The PDK used here is IHP SG13G2 with a modified .lib file: the timing, capacitance and power values were changed, while the .lef, .gds and wire RC files are unchanged. All results below are for the modified .lib, and differ from what the original PDK gives.

## config.mk

```make
export PLATFORM = ihp-sg13g2
export DESIGN_NAME = adder_nbits_seq
export DESIGN_NICKNAME = d
export VERILOG_FILES = /design/src/rtl/adder_nbits_seq.sv
export SDC_FILE = /design/constraint.sdc
export NUM_CORES = 1
export LEC_CHECK = 0
export ABC_AREA = 1
export BUFFER_PORTS_ARGS = -buffer_cell sg13g2_buf_2
export CAP_MARGIN = 20
export CORE_MARGIN = 20
export CORE_UTILIZATION = 56
export DETAILED_ROUTE_END_ITERATION = 10
export LIB_FILES = /design/modified/sg13g2_stdcell_typ_1p20V_25C.lib
export PLACE_DENSITY = 0.79
export SLEW_MARGIN = 20
export SYNTH_ARGS = -nofsm -noshare
export SYNTH_HDL_FRONTEND = slang
export SYNTH_SLANG_ARGS = --single-unit
```

## constraint.sdc

```tcl
create_clock -name i_w_clk -period 2.75 [get_ports i_w_clk]
set_input_delay 0.6875 -clock i_w_clk [delete_from_list [all_inputs] [get_ports i_w_clk]]
set_output_delay 0.6875 -clock i_w_clk [all_outputs]
set_load 0.03 [all_outputs]
```

## src/rtl/adder_nbits_seq.sv

```systemverilog
// ---------------------------------------------------------------------------
// adder_nbits_seq
//   Multi-cycle WIDTH-bit adder/subtractor. It processes CHUNK bits per clock
//   and keeps the ripple carry in a register between chunks. Use it where a
//   full-width single-cycle carry chain is too slow or too large.
//
// Ports
//   i_w_clk    : clock, rising edge active
//   i_w_reset  : asynchronous, active-high reset
//   i_w_start  : request a new operation (sampled in IDLE or DONE only)
//   i_w_sub    : 0 = a + b + cin, 1 = a - b (latched at start)
//   i_w_cin    : carry-in for add mode (latched at start)
//   i_w_a/b    : WIDTH-bit operands (latched at start)
//   o_w_s      : WIDTH+1-bit result {carry, sum}; held until the next DONE
//   o_w_ovf    : two's-complement signed overflow of the result
//   o_w_busy   : high while chunks are being processed (RUN)
//   o_w_done   : one-cycle pulse in the cycle o_w_s/o_w_ovf take new values
// ---------------------------------------------------------------------------
module adder_nbits_seq #(
    parameter int WIDTH = 16,
    parameter int CHUNK = 4
) (
    input  logic             i_w_clk,
    input  logic             i_w_reset,
    input  logic             i_w_start,
    input  logic             i_w_sub,
    input  logic             i_w_cin,
    input  logic [WIDTH-1:0] i_w_a,
    input  logic [WIDTH-1:0] i_w_b,
    output logic [WIDTH:0]   o_w_s,
    output logic             o_w_ovf,
    output logic             o_w_busy,
    output logic             o_w_done
);

    localparam int NCH  = WIDTH / CHUNK;
    localparam int IDXW = (NCH > 1) ? $clog2(NCH) : 1;

    typedef enum logic [1:0] {
        ST_IDLE = 2'd0,
        ST_RUN  = 2'd1,
        ST_DONE = 2'd2
    } state_t;

    state_t           r_state;
    state_t           w_state_next;

    logic [WIDTH-1:0] r_a;
    logic [WIDTH-1:0] r_b;        // already inverted for subtract
    logic [WIDTH-1:0] r_sum;      // partial sum, filled one chunk per RUN cycle
    logic             r_carry;
    logic [IDXW-1:0]  r_idx;
    logic [WIDTH:0]   r_s_hold;
    logic             r_ovf_hold;

    logic [CHUNK-1:0] w_a_ch_arr [NCH];
    logic [CHUNK-1:0] w_b_ch_arr [NCH];
    logic [CHUNK-1:0] w_a_ch;
    logic [CHUNK-1:0] w_b_ch;
    logic [CHUNK-1:0] w_ch_sum;
    logic             w_ch_cout;
    logic             w_last;
    logic             w_latch;
    logic [WIDTH:0]   w_s_new;
    logic             w_ovf_new;

    // Slice the latched operands into chunk-wide lanes.
    genvar gi;
    generate
        for (gi = 0; gi < NCH; gi++) begin : g_slice
            assign w_a_ch_arr[gi] = r_a[gi*CHUNK +: CHUNK];
            assign w_b_ch_arr[gi] = r_b[gi*CHUNK +: CHUNK];
        end
    endgenerate

    // Select the lane addressed by the chunk index.
    always_comb begin
        w_a_ch = '0;
        w_b_ch = '0;
        for (int i = 0; i < NCH; i++) begin
            if (r_idx == IDXW'(i)) begin
                w_a_ch = w_a_ch_arr[i];
                w_b_ch = w_b_ch_arr[i];
            end
        end
    end

    assign {w_ch_cout, w_ch_sum} = {1'b0, w_a_ch} + {1'b0, w_b_ch} + {{CHUNK{1'b0}}, r_carry};

    assign w_last  = (r_idx == IDXW'(NCH - 1));
    assign w_latch = i_w_start && ((r_state == ST_IDLE) || (r_state == ST_DONE));

    // In DONE the carry register holds the final carry-out and r_sum is complete.
    // Overflow: operands of equal sign whose sum has the other sign.
    assign w_s_new   = {r_carry, r_sum};
    assign w_ovf_new = (r_a[WIDTH-1] == r_b[WIDTH-1]) && (r_sum[WIDTH-1] != r_a[WIDTH-1]);

    always_comb begin
        w_state_next = r_state;
        case (r_state)
            ST_IDLE: if (i_w_start) w_state_next = ST_RUN;
            ST_RUN:  if (w_last)    w_state_next = ST_DONE;
            ST_DONE: w_state_next = i_w_start ? ST_RUN : ST_IDLE;
            default: w_state_next = ST_IDLE;
        endcase
    end

    always_ff @(posedge i_w_clk or posedge i_w_reset) begin
        if (i_w_reset) begin
            r_state    <= ST_IDLE;
            r_a        <= '0;
            r_b        <= '0;
            r_sum      <= '0;
            r_carry    <= 1'b0;
            r_idx      <= '0;
            r_s_hold   <= '0;
            r_ovf_hold <= 1'b0;
        end else begin
            r_state <= w_state_next;

            if (r_state == ST_DONE) begin
                r_s_hold   <= w_s_new;
                r_ovf_hold <= w_ovf_new;
            end

            if (w_latch) begin
                // Subtract is a + ~b + 1; cin is ignored in that mode.
                r_a     <= i_w_a;
                r_b     <= i_w_sub ? ~i_w_b : i_w_b;
                r_carry <= i_w_sub | i_w_cin;
                r_idx   <= '0;
            end else if (r_state == ST_RUN) begin
                for (int i = 0; i < NCH; i++) begin
                    if (r_idx == IDXW'(i)) begin
                        r_sum[i*CHUNK +: CHUNK] <= w_ch_sum;
                    end
                end
                r_carry <= w_ch_cout;
                r_idx   <= r_idx + IDXW'(1);
            end
        end
    end

    assign o_w_busy = (r_state == ST_RUN);
    assign o_w_done = (r_state == ST_DONE);

    // The fresh result is shown during the DONE cycle itself so that it
    // coincides with the done pulse; afterwards the captured copy is held.
    assign o_w_s   = o_w_done ? w_s_new   : r_s_hold;
    assign o_w_ovf = o_w_done ? w_ovf_new : r_ovf_hold;

endmodule

```

## ihp-sg13g2_excerpts/config.mk

```make
# From ihp-sg13g2/config.mk (excerpt)
# A value set with ?= is a default, which the design's own settings replace.
export DONT_USE_CELLS += \
sg13g2_lgcp_1 \
sg13g2_sighold \
sg13g2_slgcp_1 \
sg13g2_dfrbp_2
export IO_PLACER_V ?= Metal2
export IO_PLACER_H ?= Metal3
export MIN_ROUTING_LAYER    ?= Metal2
export MAX_ROUTING_LAYER    ?= Metal5
```

## ihp-sg13g2_excerpts/tech.lef

```lef
# From ihp-sg13g2/lef/sg13g2_tech.lef (excerpt)
LAYER Metal1
  TYPE ROUTING ;
  DIRECTION HORIZONTAL ;
  PITCH 0.42 ;
  WIDTH 0.16 ;
END Metal1
LAYER Metal2
  TYPE ROUTING ;
  DIRECTION VERTICAL ;
  PITCH 0.48 ;
  WIDTH 0.20 ;
END Metal2
LAYER Metal3
  TYPE ROUTING ;
  DIRECTION HORIZONTAL ;
  PITCH 0.42 ;
  WIDTH 0.20 ;
END Metal3
LAYER Metal4
  TYPE ROUTING ;
  DIRECTION VERTICAL ;
  PITCH 0.48 ;
  WIDTH 0.20 ;
END Metal4
LAYER Metal5
  TYPE ROUTING ;
  DIRECTION HORIZONTAL ;
  PITCH 0.42 ;
  WIDTH 0.20 ;
END Metal5
# From ihp-sg13g2/lef/sg13g2_stdcell.lef (excerpt)
SITE CoreSite
  CLASS CORE ;
  SIZE 0.48 BY 3.78 ;
END CoreSite
```

## ihp-sg13g2_excerpts/setRC.tcl

```tcl
# From ihp-sg13g2/setRC.tcl (excerpt)
# kohm/um and pF/um, for estimates until the routed wires are extracted.
set_layer_rc -layer Metal2 -resistance 2.53519E-03 -capacitance 1.69121E-04
set_layer_rc -layer Metal3 -resistance 1.54329E-03 -capacitance 1.82832E-04
set_layer_rc -layer Metal4 -resistance 6.31424E-04 -capacitance 1.66454E-04
set_layer_rc -layer Metal5 -resistance 6.84051E-04 -capacitance 8.57431E-05
set_wire_rc -signal -resistance 2.07259E-03 -capacitance 1.73072E-04
set_wire_rc -clock -resistance 2.48603E-03 -capacitance 1.44812E-04
```

## ihp-sg13g2_excerpts/modified/cells.lib

```liberty
/* modified .lib (not the original values) */
/* Excerpt of the modified library that the flow read. It holds, for a selection of cell families,
   the type with the most total area after synthesis of run 1. Some cells of the worst setup path
   after layout of run 1 are included. Some of that path's arcs have their delay table, with only
   the index points near the path's slews and loads. Of an arc's conditions, only those that set its
   delay on the path are kept. Further tables are examples, with their first few index points only.
   Other cells, attributes and tables are omitted. */
/* /design/modified/sg13g2_stdcell_typ_1p20V_25C.lib (modified) */
library (sg13g2_stdcell_typ_1p20V_25C) {
  delay_model : table_lookup;
  capacitive_load_unit (1,pf);
  leakage_power_unit : "1pW";
  time_unit : "1ns";
  voltage_unit : "1V";
  nom_voltage : 1.2;
  power_lut_template (POWER_7x7ds1) {
    variable_1 : input_transition_time;
    variable_2 : total_output_net_capacitance;
  }
  lu_table_template (TIMING_DELAY_7x7ds1) {
    variable_1 : input_net_transition;
    variable_2 : total_output_net_capacitance;
  }
  power_lut_template (passive_POWER_7x1ds1) {
    variable_1 : input_transition_time;
  }
  cell (sg13g2_a21oi_1) {
    area : 9.072;
    cell_leakage_power : 138.517;
    pin (Y) {
      direction : "output";
      function : "!((A1*A2)+B1)";
      max_capacitance : 0.3;
      timing () {
        related_pin : "A1";
        timing_sense : negative_unate;
        timing_type : combinational;
        cell_rise (TIMING_DELAY_7x7ds1) {
          index_1 ("0.0186, 0.0966");
          index_2 ("0.001, 0.0234");
          values ( \
            "0.0562922, 0.214444", \
            "0.0871774, 0.253394" \
          );
        }
      }
    }
    pin (A1) {
      direction : "input";
      capacitance : 0.00382768;
    }
    pin (A2) {
      direction : "input";
      capacitance : 0.00387285;
    }
    pin (B1) {
      direction : "input";
      capacitance : 0.00365543;
    }
  }
  cell (sg13g2_buf_1) {
    area : 7.2576;
    cell_leakage_power : 179.817;
    pin (X) {
      direction : "output";
      function : "A";
      max_capacitance : 0.3;
    }
    pin (A) {
      direction : "input";
      capacitance : 0.00251236;
    }
  }
  cell (sg13g2_buf_2) {
    area : 9.072;
    pin (X) {
      direction : "output";
      function : "A";
      max_capacitance : 0.6;
      timing () {
        related_pin : "A";
        timing_sense : positive_unate;
        timing_type : combinational;
        cell_fall (TIMING_DELAY_7x7ds1) {
          index_1 ("0.0186, 0.0966");
          index_2 ("0.001, 0.0468");
          values ( \
            "0.0463963, 0.0931517", \
            "0.0739698, 0.121713" \
          );
        }
      }
    }
    pin (A) {
      direction : "input";
      capacitance : 0.00290738;
    }
  }
  cell (sg13g2_dfrbpq_1) {
    area : 48.9888;
    cell_leakage_power : 878.088;
    pin (Q) {
      direction : "output";
      function : "IQ";
      max_capacitance : 0.3;
      timing () {
        related_pin : "CLK";
        timing_sense : non_unate;
        timing_type : rising_edge;
        cell_rise (TIMING_DELAY_7x7ds1) {
          index_1 ("0.0186, 0.0966");
          index_2 ("0.001, 0.0234, 0.039");
          values ( \
            "0.190701, 0.270298, 0.323144", \
            "0.236537, 0.316836, 0.369823" \
          );
        }
      }
    }
    pin (CLK) {
      direction : "input";
      capacitance : 0.00304665;
      internal_power () {
        rise_power (passive_POWER_7x1ds1) {
          index_1 ("0.0186, 0.0966, 0.174");
          values ( \
            "0.0206575, 0.0199351, 0.0199845" \
          );
        }
      }
    }
    pin (D) {
      direction : "input";
      capacitance : 0.00156158;
    }
    pin (RESET_B) {
      direction : "input";
      capacitance : 0.00559533;
    }
    ff (IQ,IQN) {
      clear : "RESET_B'";
      clocked_on : "CLK";
      next_state : "D";
    }
  }
  cell (sg13g2_inv_1) {
    area : 5.4432;
    cell_leakage_power : 67.4134;
    pin (Y) {
      direction : "output";
      function : "!(A)";
      max_capacitance : 0.3;
      timing () {
        related_pin : "A";
        timing_sense : negative_unate;
        timing_type : combinational;
        cell_fall (TIMING_DELAY_7x7ds1) {
          index_1 ("0.0186, 0.0966");
          index_2 ("0.001, 0.0234");
          values ( \
            "0.0210768, 0.0764771", \
            "0.0420653, 0.124921" \
          );
        }
      }
    }
    pin (A) {
      direction : "input";
      capacitance : 0.00355564;
    }
  }
  cell (sg13g2_mux2_1) {
    area : 18.144;
    cell_leakage_power : 421.24;
    pin (X) {
      direction : "output";
      function : "(!S*A0)+(S*A1)";
      max_capacitance : 0.3;
      timing () {
        related_pin : "S";
        timing_sense : negative_unate;
        timing_type : combinational;
        when : "(A0 * !A1)";
        cell_fall (TIMING_DELAY_7x7ds1) {
          index_1 ("0.0966, 0.174, 0.3294");
          index_2 ("0.001, 0.0234, 0.039");
          values ( \
            "0.20983, 0.290356, 0.33458", \
            "0.235785, 0.316167, 0.360572", \
            "0.273014, 0.353511, 0.397794" \
          );
        }
      }
    }
    pin (A0) {
      direction : "input";
      capacitance : 0.00372594;
    }
    pin (A1) {
      direction : "input";
      capacitance : 0.00386538;
    }
    pin (S) {
      direction : "input";
      capacitance : 0.00676742;
    }
  }
  cell (sg13g2_nand2_1) {
    area : 7.2576;
    cell_leakage_power : 108.869;
    pin (Y) {
      direction : "output";
      function : "!(A*B)";
      max_capacitance : 0.3;
      timing () {
        related_pin : "A";
        timing_sense : negative_unate;
        timing_type : combinational;
        cell_rise (TIMING_DELAY_7x7ds1) {
          index_1 ("0.0186, 0.0966");
          index_2 ("0.0234, 0.039, 0.0648");
          values ( \
            "0.072094, 0.10798, 0.167179", \
            "0.107496, 0.144662, 0.204267" \
          );
        }
      }
      internal_power () {
        related_pin : "B";
        rise_power (POWER_7x7ds1) {
          index_1 ("0.0186, 0.0966, 0.174");
          index_2 ("0.001, 0.0234, 0.039");
          values ( \
            "0.00241687, 0.00259967, 0.00256909", \
            "0.00222786, 0.00243101, 0.00243744", \
            "0.002372, 0.0023546, 0.00240058" \
          );
        }
      }
    }
    pin (A) {
      direction : "input";
      capacitance : 0.00383829;
    }
    pin (B) {
      direction : "input";
      capacitance : 0.0039609;
    }
  }
  cell (sg13g2_nor2_1) {
    area : 7.2576;
    cell_leakage_power : 150.921;
    pin (Y) {
      direction : "output";
      function : "!(A+B)";
      max_capacitance : 0.3;
      timing () {
        related_pin : "A";
        timing_sense : negative_unate;
        timing_type : combinational;
        cell_rise (TIMING_DELAY_7x7ds1) {
          index_1 ("0.0186, 0.0966, 0.174");
          index_2 ("0.001, 0.0234, 0.039");
          values ( \
            "0.0385921, 0.159084, 0.24168", \
            "0.0603618, 0.187717, 0.270591", \
            "0.0721906, 0.2127, 0.296632" \
          );
        }
      }
    }
    pin (A) {
      direction : "input";
      capacitance : 0.00304068;
    }
    pin (B) {
      direction : "input";
      capacitance : 0.00291906;
    }
  }
  cell (sg13g2_o21ai_1) {
    area : 9.072;
    cell_leakage_power : 141.837;
    pin (Y) {
      direction : "output";
      function : "!((A1+A2)*B1)";
      max_capacitance : 0.3;
      timing () {
        related_pin : "A1";
        timing_sense : negative_unate;
        timing_type : combinational;
        cell_rise (TIMING_DELAY_7x7ds1) {
          index_1 ("0.0186, 0.0966, 0.174");
          index_2 ("0.001, 0.0234, 0.039");
          values ( \
            "0.0675099, 0.225863, 0.334294", \
            "0.0963018, 0.258592, 0.367309", \
            "0.115023, 0.286603, 0.395717" \
          );
        }
      }
      internal_power () {
        related_pin : "B1";
        rise_power (POWER_7x7ds1) {
          index_1 ("0.0186, 0.0966");
          index_2 ("0.001, 0.0234, 0.039");
          values ( \
            "0.00262373, 0.00341938, 0.00340757", \
            "0.00238613, 0.00305371, 0.00311408" \
          );
        }
      }
    }
    pin (A1) {
      direction : "input";
      capacitance : 0.00337155;
    }
    pin (A2) {
      direction : "input";
      capacitance : 0.0033406;
    }
    pin (B1) {
      direction : "input";
      capacitance : 0.00320963;
    }
  }
  cell (sg13g2_or2_1) {
    area : 9.072;
    cell_leakage_power : 206.811;
    pin (X) {
      direction : "output";
      function : "(A+B)";
      max_capacitance : 0.3;
      timing () {
        related_pin : "A";
        timing_sense : positive_unate;
        timing_type : combinational;
        cell_rise (TIMING_DELAY_7x7ds1) {
          index_1 ("0.0186, 0.0966");
          index_2 ("0.001, 0.0234, 0.039");
          values ( \
            "0.0546757, 0.118671, 0.160801", \
            "0.0907245, 0.155227, 0.197409" \
          );
        }
      }
    }
    pin (A) {
      direction : "input";
      capacitance : 0.00323406;
    }
    pin (B) {
      direction : "input";
      capacitance : 0.00300923;
    }
  }
  cell (sg13g2_xnor2_1) {
    area : 14.5152;
    cell_leakage_power : 235.668;
    pin (Y) {
      direction : "output";
      function : "!(A^B)";
      max_capacitance : 0.3;
      timing () {
        related_pin : "A";
        timing_sense : non_unate;
        timing_type : combinational;
        cell_rise (TIMING_DELAY_7x7ds1) {
          index_1 ("0.0186, 0.0966");
          index_2 ("0.001, 0.0234");
          values ( \
            "0.0636434, 0.218106", \
            "0.0958672, 0.255742" \
          );
        }
      }
    }
    pin (A) {
      direction : "input";
      capacitance : 0.00770185;
    }
    pin (B) {
      direction : "input";
      capacitance : 0.00697098;
    }
  }
}
```

Results with the modified .lib:
=== The excerpt's cells in the synthesized netlist of run 1 ===
{| class="wikitable"
|+ Instances and area
! library cell !! number !! area (um^2)
|-
| dfrbpq_1 || 71 || 3478.2
|-
| nand2_1 || 88 || 638.7
|-
| o21ai_1 || 50 || 453.6
|-
| mux2_1 || 16 || 290.3
|-
| xnor2_1 || 18 || 261.3
|-
| inv_1 || 36 || 196.0
|-
| nor2_1 || 23 || 166.9
|-
| buf_1 || 10 || 72.6
|-
| a21oi_1 || 4 || 36.3
|-
| or2_1 || 2 || 18.1
|-
| other types (11) || 39 || 429.9
|-
| all cells || 357 || 6041.9
|}

=== Cell delays on the worst setup path of the routed design of run 1 ===
Loads are pin plus wire capacitance. Wire resistance can move a delay away from a plain table lookup.

* Kind: register to output
* Clock arrival at the launching flip-flop: 0.2494 ns

{| class="wikitable"
|+ Arc by arc
! library cell !! pins !! edge in and out !! wire delay to the input (ns) !! input slew (ns) !! output load (pF) !! arc delay (ns)
|-
| dfrbpq_1 || CLK -> Q || rise -> rise || 0.0000 || 0.0252 || 0.0110 || 0.2302
|-
| inv_1 || A -> Y || rise -> fall || 0.0001 || 0.0660 || 0.0167 || 0.0843
|-
| nand2_1 || A -> Y || fall -> rise || 0.0001 || 0.0702 || 0.0487 || 0.1540
|-
| buf_1 || A -> X || rise -> rise || 0.0004 || 0.1709 || 0.0448 || 0.1742
|-
| buf_1 || A -> X || rise -> rise || 0.0006 || 0.1427 || 0.0467 || 0.1723
|-
| mux2_1 || S -> X || rise -> fall || 0.0004 || 0.1485 || 0.0083 || 0.2534
|-
| buf_2 || A -> X || fall -> fall || 0.0001 || 0.0596 || 0.0327 || 0.0933
|}

* Arrival: 1.4132 ns
* Data required time: 2.0625 ns
* Path slack: 0.6493 ns

Results with the modified .lib:
==> metrics.yaml, run 1 <==
grt_max_degree: 17
syn_area_um2: 6040
peakVddDrop_uv: 14900
clk_latency_ns: 0.25
clk_pin_slew_worst_paths_ns: 0.03
overflow: 0
io_pins: 57
cts.path.max_buffers: 2
routed_wl_um: 10300
initialDrtViolationCount: 102
worstHoldPathCells: 2
setup_tns_ns: 0
final_area_um2: 7070
taps: 0
core_um2: 10200
relSlewSlack_pct: 85.9
period_minus_slack_ns: 2.10
power_density_nw_per_um2: 910
antenna_cells: 0
hold_class: "flip-flop to flip-flop"
fin_util_pct: 69.4
dp_cells: 425
switchingPower_mw: 1.37
stdcell_count: 451
ctsHoldBuffers: 0
grt_pass1_wl_um: 16300
violations: "max-fanout violations"
hold_viol: 0
post_cts_resized: 0
num_rows: 26
swShare_pct: 21.3
pwr-share-comb_pct: 23.4
gr-usage-all-layers_pct: 7.22
syn_avg_cell_area_um2: 16.9
power_leakage_nw: 282
cts_num_sinks: 71
cts_htree_levels: 4
layout_common_cells: "nand2_1, dfrbpq_1, buf_2"
holdWs_ns: 0.333
avgViaCountPerCell: 5.57
post_dp_cell_area_um2: 6600
total_power_mw: 6.43
dp_slack_ns: 0.913
maxCapViolCount: 0
yosys_warnings: 1
clock_skew_ns: 0.00597
reg2reg_depth: 11
antenna_found_initial: 0
vias: 2511
initial_core_util_pct: 59.3
drc: 0
path_class: "flip-flop to output port"
drv_fanout: 1
slew_viol_final: 0
crit_path_end_kind: "output port"
cts_made_buffers: 17
syn_nets: 394
cts_tree: "built"
nNetsFinal: 481
port_buffers: 56
root_buffer: "buf_4"
ys_ff_latch: 71
period_share_pct: 76.4
arrival_ns: 1.41
rsz0062_at_grt: "no"
max_freq_mhz: 476
clockPowerShare_pct: 13.7
critPathMaxFanout: 8
seq_power_share_pct: 62.8
setup_violations: 0
fin_ws_ns: 0.649
tightestPinTransition_ns: 0.353
syn_inst: 357
startpoint_type: "flip-flop"
die_w_um: 144
grt_pass1_vias: 2571
die-area_um2: 20700
die_y_um: 144
status: "finished with violations"
dp_hpwl_um: 7920
ant_nets: 0
ys_seq_area_share_pct: 57.6
cellInternalPower_mw: 5.06
routedWlPerCell_um: 22.7
drt_pass1_iterations: 4
postCtsSetupBuffers: 0
cp_data_required_time_ns: 2.06
areaGrowthSynthToFinish_pct: 17.1
drive_above_1_share_pct: 21.7
gp_congestion: 0.514
mostFrequentLayoutCell: "nand2_1"
synth.distinct_cells: 21
## synthesized netlist by cell type (all sizes together)
| master | instances | area share [%] |
|---|---|---|
| o21ai | 50 | 7.5 |
| nand2b | 1 | 0.24 |
| buf | 11 | 2.0 |
| nor2 | 26 | 3.3 |
| nor2b | 8 | 1.3 |
| a22oi | 2 | 0.36 |
| dfrbpq | 71 | 58 |
| inv | 39 | 3.8 |
| xnor2 | 18 | 4.3 |
| nand2 | 95 | 12 |
| nor3 | 4 | 0.60 |
| nand3 | 10 | 1.5 |
| mux2 | 16 | 4.8 |
| a21oi | 4 | 0.60 |
| or2 | 2 | 0.30 |
## layout make-up
cell class	count	area, um^2
Timing Repair Buffer	79	675
Sequential cell	71	3480
Multi-Input combinational cell	236	2220
Fill cell	491	3120
Clock buffer	26	474
Inverter	39	229
## sequential cells by signal, summed over array words and instances (netlist names)
register and cells:
r_s_hold 17, r_a 16, r_b 16, r_sum 16, r_idx 2, r_state 2, r_carry 1, r_ovf_hold 1
## routing by layer
metal | vias up | track usage, % | routed length [um]
Metal1 | 1373 | - | -
Metal5 | - | 0 | 0
Metal2 | 1108 | 17.9 | 5420
Metal3 | 30 | 11.7 | 4660
Metal4 | 0 | 0 | 174
## critical path: stages, from the launching register on
cell,delay [ns]
dfrbpq_1,0.23
inv_1,0.08
nand2_1,0.15
buf_1,0.17
buf_1,0.17
mux2_1,0.25
buf_2,0.09
## power groups by stage
stage / clock network [mW] / registers, mW / logic, mW
3_3_place_gp: 0 / 4.06 / 1.47
5_1_grt: 0.940 / 4.07 / 1.66
3_5_place_dp: 0 / 4.06 / 1.51
4_1_cts: 0.896 / 4.05 / 1.52
6_report: 0.885 / 4.04 / 1.51
2_1_floorplan: 0 / 4.01 / 1.18
## worst paths after layout
kind / start / to / slack [ns]
setup / recovery: r_state[0] / o_w_s[11] / 0.65
hold / removal: r_b[8] / r_b[8] / 0.33
setup reg to reg: r_idx[0] / r_sum[2] / 0.99
hold reg to reg: r_b[8] / r_b[8] / 0.33
max in group asynchronous: i_w_reset / r_idx[0] / 1.35
min in group asynchronous: i_w_reset / r_b[1] / 0.80
## logic make-up after synthesis
| family | after synthesis | share of synthesized area (%) |
|---|---|---|
| flops | 71 | 57.6 |
| xor+xnor | 18 | 4.32 |
| compound gates | 56 | 8.47 |
| buf+inv | 50 | 5.74 |
| mux | 16 | 4.80 |
| simple gates | 146 | 19.1 |
Note: power is estimated with default switching activity, not from simulation.
==> inputs of run 2 (changes only) <==
--- a/config.mk
+++ b/config.mk
@@ -5,14 +5,14 @@
 export SDC_FILE = /design/constraint.sdc
 export NUM_CORES = 1
 export LEC_CHECK = 0
-export ABC_AREA = 1
+export ABC_AREA = 0
 export BUFFER_PORTS_ARGS = -buffer_cell sg13g2_buf_2
 export CAP_MARGIN = 20
 export CORE_MARGIN = 20
-export CORE_UTILIZATION = 56
+export CORE_UTILIZATION = 50
 export DETAILED_ROUTE_END_ITERATION = 10
 export LIB_FILES = /design/modified/sg13g2_stdcell_typ_1p20V_25C.lib
-export PLACE_DENSITY = 0.79
+export PLACE_DENSITY = 0.75
 export SLEW_MARGIN = 20
 export SYNTH_ARGS = -nofsm -noshare
 export SYNTH_HDL_FRONTEND = slang
==> constraint.sdc (replaced) <==
create_clock -name i_w_clk -period 1.74 [get_ports i_w_clk]
set_input_delay 0.435 -clock i_w_clk [delete_from_list [all_inputs] [get_ports i_w_clk]]
set_output_delay 0.435 -clock i_w_clk [all_outputs]
set_load 0.03 [all_outputs]
Results with the modified .lib:
==> run 2 against run 1 <==
  * The run still ends with max-fanout violations unresolved
  * Core utilization is 6.2 points lower
  * Clock-buffer cell count stayed put
  * Final cell count is 23% lower
  * Combinational power is 91% higher
  * Via count is 19% lower
  * Die area is 6.5% higher
  * Synthesized cell count is 31% lower
  * Critical path type is now flip-flop to flip-flop
==> metrics.yaml, run 2 <==
power_density_nw_per_um2: 1560  # was 910 nW/um^2
grt_pass1_wl_um: 14800  # was 16300 um
dp_cells: 320  # was 425
largest_reg_flops: 17  # unchanged
routedWlPerCell_um: 26.5  # was 22.7 um
startpoint_type: "flip-flop"  # unchanged
ctsHoldBuffers: 0  # unchanged
drv_fanout: 1  # unchanged
crit_path_end_kind: "flip-flop"  # was output port
port_buffers: 56  # unchanged
crit_chain: "buf_1 -> mux4_1 -> o21ai_1 -> a21oi_2 -> xnor2_1 -> mux2_1"  # was inv_1 -> nand2_1 -> buf_1 -> buf_1 -> mux2_1 -> buf_2
grt_max_degree: 17  # unchanged
critPathMaxFanout: 6  # was 8
cts_made_buffers: 17  # unchanged
arrival_ns: 1.72  # was 1.41 ns
synth.distinct_cells: 24  # was 21
die_y_um: 148  # was 144 um
vias: 2041  # was 2511
syn_area_um2: 5880  # was 6040 um^2
ys_top_cells_by_area: "dfrbpq_1, mux2_1, xnor2_1"  # was dfrbpq_1, nand2_1, o21ai_1
synth_ff_type: "dfrbpq_1"  # unchanged
dp_hpwl_um: 7200  # was 7920 um
peakVddDrop_uv: 15000  # was 14900 uV
drc: 0  # unchanged
hold_viol: 0  # unchanged
status: "finished with violations"  # unchanged
drt_pass1_iterations: 4  # unchanged
syn_inst: 245  # was 357
slew_viol_final: 0  # unchanged
io_pins: 57  # unchanged
total_power_mw: 10.9  # was 6.43 mW
ys_ff_latch: 71  # unchanged
relSlewSlack_pct: 85.4  # was 85.9%
period_minus_slack_ns: 1.62
setup_tns_ns: 0  # unchanged
ys_seq_area_share_pct: 59.1  # was 57.6%
areaGrowthSynthToFinish_pct: 18.5  # was 17.1%
dr_wl_metal4_um: 37  # was 174 um
post_dp_cell_area_um2: 6470  # was 6600 um^2
die_w_um: 148  # was 144 um
drive_above_1_share_pct: 27.0  # was 21.7%
violations: "max-fanout violations"  # unchanged
die-area_um2: 22000  # was 20700 um^2
clk_pin_slew_worst_paths_ns: 0.02  # was 0.03 ns
gr-usage-all-layers_pct: 6.16  # was 7.22%
crit_slowest_cell: "dfrbpq_2"  # was mux2_1
tightestPinTransition_ns: 0.367  # was 0.353 ns
antenna_cells: 0  # unchanged
synth_top_area_share_pct: 59.1  # was 57.6%
clock_skew_ns: 0.00463  # was 0.00597 ns
overflow: 0  # unchanged
grt_pass1_vias: 2302  # was 2571
root_buffer: "buf_4"  # unchanged
wl_metal3_um: 4260  # was 4660 um
hold_class: "flip-flop to flip-flop"  # unchanged
ant_nets: 0  # unchanged
layout_common_cells: "buf_2, dfrbpq_1, mux2_1"  # was nand2_1, dfrbpq_1, buf_2
cp_data_required_time_ns: 1.84  # was 2.06 ns
syn_avg_cell_area_um2: 24.0  # was 16.9 um^2
stdcell_count: 348  # was 451
path_class: "flip-flop to flip-flop"  # was flip-flop to output port
avgViaCountPerCell: 5.86  # was 5.57
cpPeakStageDelay_ns: 0.30  # was 0.25 ns
synthTopCellsByCount: "dfrbpq_1, mux2_1, o21ai_1, xnor2_1, nand2_1"  # was nand2_1, dfrbpq_1, o21ai_1
synth.largest_area_cell: "dfrbpq_1"  # unchanged
routed_wl_um: 9210  # was 10300 um
top_layer_used: "Metal4"  # unchanged
yosys_warnings: 1  # unchanged
yosysMostFrequentCell: "dfrbpq_1"  # was nand2_1
regMostFlops: "r_s_hold"  # unchanged
syn_nets: 282  # was 394
core_um2: 11000  # was 10200 um^2
crit_buf_inv: 1  # was 4
antenna_found_initial: 0  # unchanged
crit_family: "multiplexers"  # was buffers and inverters
cts_tree: "built"  # unchanged
initial_core_util_pct: 53.4  # was 59.3%
cts_htree_levels: 4  # unchanged
taps: 0  # unchanged
num_rows: 27  # was 26
setup_violations: 0  # unchanged
power_leakage_nw: 348  # was 282 nW
nNetsFinal: 378  # was 481
clk_latency_ns: 0.25  # about the same
wl_metal2_um: 4910  # was 5420 um
max_freq_mhz: 618
cts_num_sinks: 71  # unchanged
final_area_um2: 6970  # was 7070 um^2
cts.path.max_buffers: 2  # unchanged
rsz0062_at_grt: "no"  # unchanged
period_share_pct: 93.0
gp_congestion: 0.514  # about the same
initialDrtViolationCount: 77  # was 102
maxCapViolCount: 0  # unchanged
-- run 2: kinds of logic after synthesis --
group | after synthesis | share of synthesized area (%)
multiplexers | 58 | 20.6
XOR/XNOR | 25 | 6.17
AND/OR/NAND/NOR | 44 | 6.05
buffers and inverters | 18 | 3.42
flip-flops | 71 | 59.1
AO/OA/AOI/OAI | 29 | 4.63
-- run 2: repair_timing --
item                                   4_1_cts  5_1_grt
setup buffers                                0        2
endpoints found under the hold margin        0        0
setup endpoints to repair                    0       20
gates resized for setup                      0        2
-- run 2: metal layers --
metal,vias up,track usage [%]
Metal5,-,0
Metal4,0,0
Metal3,8,10.2
Metal2,913,15.0
Metal1,1120,-
-- run 2: area by class of cell --
cell class	instances	area (um^2)
fillers	512	4050
repair buffers	91	786
flip-flops and latches	71	3480
multi-input cells	156	2210
clock buffers	26	474
inverters	4	23.6
-- run 2: per-stage QoR --
stage | setup WS [ns] | util, % | hold WS [ns]
floorplan | 0.301 | - | 0.309
global placement | 0.0781 | 58.7 | 0.318
detailed placement | 0.0184 | 58.7 | 0.325
CTS | 0.0116 | 63.0 | 0.333
global route | 0.0225 | 63.2 | 0.353
finish | 0.121 | 63.2 | 0.331
-- run 2: final timing paths --
path / from / end / slack (ns) / cells after the start
max: r_idx[1] / r_sum[10] / 0.12 / 6
min: r_b[8] / r_b[8] / 0.33 / 2
max reg2reg: r_idx[1] / r_sum[10] / 0.12 / 6
min reg2reg: r_b[8] / r_b[8] / 0.33 / 2
max in group asynchronous: i_w_reset / r_s_hold[1] / 0.90 / 4
min in group asynchronous: i_w_reset / r_a[4] / 0.48 / 2
-- run 2: worst min-delay path: cells and delay by family, from the launching register on --
kind / cells / cell delay [ns]
AND/OR/NAND/NOR: 1 / 0.04
AO/OA/AOI/OAI: 1 / 0.04
flip-flops: 1 / 0.22
-- run 2: power by group --
group | switching (mW) | total [mW] | internal (mW)
combinational | 1.40 | 2.88 | 1.48
sequential | 0.332 | 6.59 | 6.26
clock | 0.458 | 1.39 | 0.928
==> inputs of run 3 (changes only) <==
--- a/config.mk
+++ b/config.mk
@@ -5,14 +5,14 @@
 export SDC_FILE = /design/constraint.sdc
 export NUM_CORES = 1
 export LEC_CHECK = 0
-export ABC_AREA = 0
+export ABC_AREA = 1
 export BUFFER_PORTS_ARGS = -buffer_cell sg13g2_buf_2
 export CAP_MARGIN = 20
 export CORE_MARGIN = 20
-export CORE_UTILIZATION = 50
+export CORE_UTILIZATION = 51
 export DETAILED_ROUTE_END_ITERATION = 10
 export LIB_FILES = /design/modified/sg13g2_stdcell_typ_1p20V_25C.lib
-export PLACE_DENSITY = 0.75
+export PLACE_DENSITY = 0.76
 export SLEW_MARGIN = 20
 export SYNTH_ARGS = -nofsm -noshare
 export SYNTH_HDL_FRONTEND = slang
==> constraint.sdc (replaced) <==
create_clock -name i_w_clk -period 1.74 [get_ports i_w_clk]
set_input_delay 0.174 -clock i_w_clk [delete_from_list [all_inputs] [get_ports i_w_clk]]
set_output_delay 0.174 -clock i_w_clk [all_outputs]
set_load 0.03 [all_outputs]
Results with the modified .lib:
==> run 3 against run 2 <==
  * The run still ends with max-fanout violations unresolved
  * Flip-flop and latch count is the same
  * Critical path depth grew 6
  * Core utilization shrank 0.98 points
  * Combinational power shrank 18%
  * Register-to-register slack gained 0.09 ns
  * Setup slack gained 0.089 ns
  * Final cell count grew 32%
  * Clock skew grew 0.0012 ns
  * Critical endpoint is now r_sum[7]
==> metrics.yaml, run 3 (synthesis results as in run 1) <==
busiest_layer: "Metal2"  # unchanged
drive_above_1_share_pct: 21.7  # was 27.0%
avgViaCountPerCell: 5.59  # was 5.86
grt_util_metal3_pct: 10.7  # was 10.2%
clockPowerShare_pct: 13.8  # was 12.8%
cts_made_buffers: 17  # unchanged
tightestPinTransition_ns: 0.280  # was 0.367 ns
dp_hpwl_um: 8240  # was 7200 um
grtUsagemetal2_pct: 17.0  # was 15.0%
areaGrowthSynthToFinish_pct: 18.3  # was 18.5%
cts_num_sinks: 71  # unchanged
clk_latency_ns: 0.25  # about the same
clock_skew_ns: 0.00581  # was 0.00463 ns
setup_violations: 0  # unchanged
vias: 2579  # was 2041
initial_core_util_pct: 52.6  # was 53.4%
violations: "max-fanout violations"  # unchanged
max_freq_mhz: 654  # was 618 MHz
arrival_ns: 1.64  # was 1.72 ns
io_pins: 57  # unchanged
root_buffer: "buf_4"  # unchanged
relSlewSlack_pct: 88.8  # was 85.4%
clk_pin_slew_worst_paths_ns: 0.02  # about the same
num_rows: 28  # was 27
antenna_found_initial: 0  # unchanged
regMostFlops: "r_s_hold"  # unchanged
startpoint_type: "flip-flop"  # unchanged
nFillCells: 598  # was 512
slew_viol_final: 0  # unchanged
hold_viol: 0  # unchanged
period_share_pct: 87.9  # was 93.0%
switchingPower_mw: 2.14  # was 2.19 mW
die_y_um: 149  # was 148 um
drt_pass1_iterations: 4  # unchanged
overflow: 0  # unchanged
seq_power_share_pct: 63.1  # was 60.7%
cp_data_required_time_ns: 1.85  # was 1.84 ns
nNetsFinal: 491  # was 378
maxCapViolCount: 0  # unchanged
layout_common_cells: "nand2_1, dfrbpq_1, buf_2"  # was buf_2, dfrbpq_1, mux2_1
holdWs_ns: 0.0754  # was 0.331 ns
grtUsagemetal4_pct: 0  # unchanged
cts.path.max_buffers: 2  # unchanged
grt_pass1_vias: 2723  # was 2302
pwr-share-comb_pct: 23.2  # was 26.5%
hold_class: "primary input to flip-flop"  # was flip-flop to flip-flop
swShare_pct: 21.1  # was 20.1%
core_um2: 11500  # was 11000 um^2
setup_tns_ns: 0  # unchanged
die_w_um: 149  # was 148 um
status: "finished with violations"  # unchanged
routedWlPerCell_um: 22.5  # was 26.5 um
seq_area_um2: 3480  # unchanged
grt_max_degree: 17  # unchanged
grt_pass1_wl_um: 16600  # was 14800 um
drc: 0  # unchanged
taps: 0  # unchanged
port_buffers: 56  # unchanged
crit_top_cell: "nand2_1"
crit_slowest_cell: "dfrbpq_1"  # was dfrbpq_2
die-area_um2: 22200  # was 22000 um^2
power_leakage_nw: 348  # about the same
cts_htree_levels: 4  # unchanged
multi_input_area_um2: 2220  # was 2210 um^2
cellInternalPower_mw: 8.02  # was 8.67 mW
power_density_nw_per_um2: 1420  # was 1560 nW/um^2
crit_chain: "nand2b_2 -> inv_1 -> nand2_1 -> nand2_1 -> nor2_1 -> nand2_1 -> nand2_2 -> nand2_2 -> nand3_1 -> nand3_1 -> nand3_1 -> nand2_1"  # was buf_1 -> mux4_1 -> o21ai_1 -> a21oi_2 -> xnor2_1 -> mux2_1
critPathMaxFanout: 8  # was 6
cpPeakStageDelay_ns: 0.35  # was 0.30 ns
ctsHoldBuffers: 0  # unchanged
peakVddDrop_uv: 28900  # was 15000 uV
cts_tree: "built"  # unchanged
largest_reg_flops: 17  # unchanged
rsz0062_at_grt: "no"  # unchanged
ant_nets: 0  # unchanged
drv_fanout: 1  # unchanged
antenna_cells: 0  # unchanged
mostFrequentLayoutCell: "nand2_1"
path_class: "flip-flop to flip-flop"  # unchanged
period_minus_slack_ns: 1.53  # was 1.62 ns
initialDrtViolationCount: 96  # was 77
crit_path_end_kind: "flip-flop"  # unchanged
routed_wl_um: 10400  # was 9210 um
gp_congestion: 0.516  # was 0.514
gr-usage-all-layers_pct: 6.75  # was 6.16%
-- run 3: changes by cell type in the layout (fill, tap and decap cells not counted), sizes merged, moves of 6 or more --
cell,delta
nor2,+19
mux4,-8
xnor2,-6
nand3,+9
mux2,-34
o21ai,+26
inv,+35
nand2,+72
nor2b,+7
-- run 3: layer usage --
layer	routed length [um]	vias up
Metal5	0	-
Metal4	365	0
Metal3	4550	52
Metal2	5460	1140
Metal1	-	1387
-- run 3: worst max-delay path, delay by kind of cell (launching register included) --
| family | cells | cell delay, ns |
|---|---|---|
| DFF | 1 | 0.35 |
| buffers and inverters | 1 | 0.07 |
| and+or+nand+nor | 11 | 0.96 |
-- run 3: layout make-up --
cell class                 instances  area share [%]
inverter                          39            3.22
multi-input combinational        236            31.0
sequential                        71            48.7
timing repair buffer              89            10.5
clock buffer                      26            6.62
-- run 3: repair_timing --
item,4_1_cts,5_1_grt
setup buffers,0,0
resized for setup,0,1
setup endpoints to repair,0,4
-- run 3: path summary, 6_finish.rpt --
| kind | startpoint | endpoint | slack, ns | depth (start not counted) |
|---|---|---|---|---|
| worst min register to register | r_b[12] | r_b[12] | 0.33 | 2 |
| min in group asynchronous | i_w_reset | r_b[9] | 0.20 | 2 |
| worst max-delay path | r_idx[1] | r_sum[7] | 0.21 | 12 |
| worst max register to register | r_idx[1] | r_sum[7] | 0.21 | 12 |
| worst min-delay path | i_w_a[14] | r_a[14] | 0.08 | 3 |
| max in group asynchronous | i_w_reset | r_a[4] | 1.12 | 4 |
-- run 3: power groups by stage --
stage	combinational [mW]	sequential (mW)	clock (mW)
detailed placement	2.37	6.43	0
global placement	2.31	6.42	0
CTS	2.38	6.41	1.42
global route	2.60	6.45	1.49
finish	2.36	6.41	1.40
floorplan	1.87	6.33	0
-- run 3: per-stage QoR --
stage	cell area, um^2	std cells	worst slack (ns)	power [mW]	util [%]
6_report	7150	461	0.210	10.2	62.3
5_1_grt	7150	461	0.0656	10.5	62.3
4_1_cts	7150	461	0.108	10.2	62.2
3_5_place_dp	6670	435	0.108	8.80	58.1
3_3_place_gp	6670	435	0.189	8.73	58.1
2_1_floorplan	6040	357	0.440	8.20	-
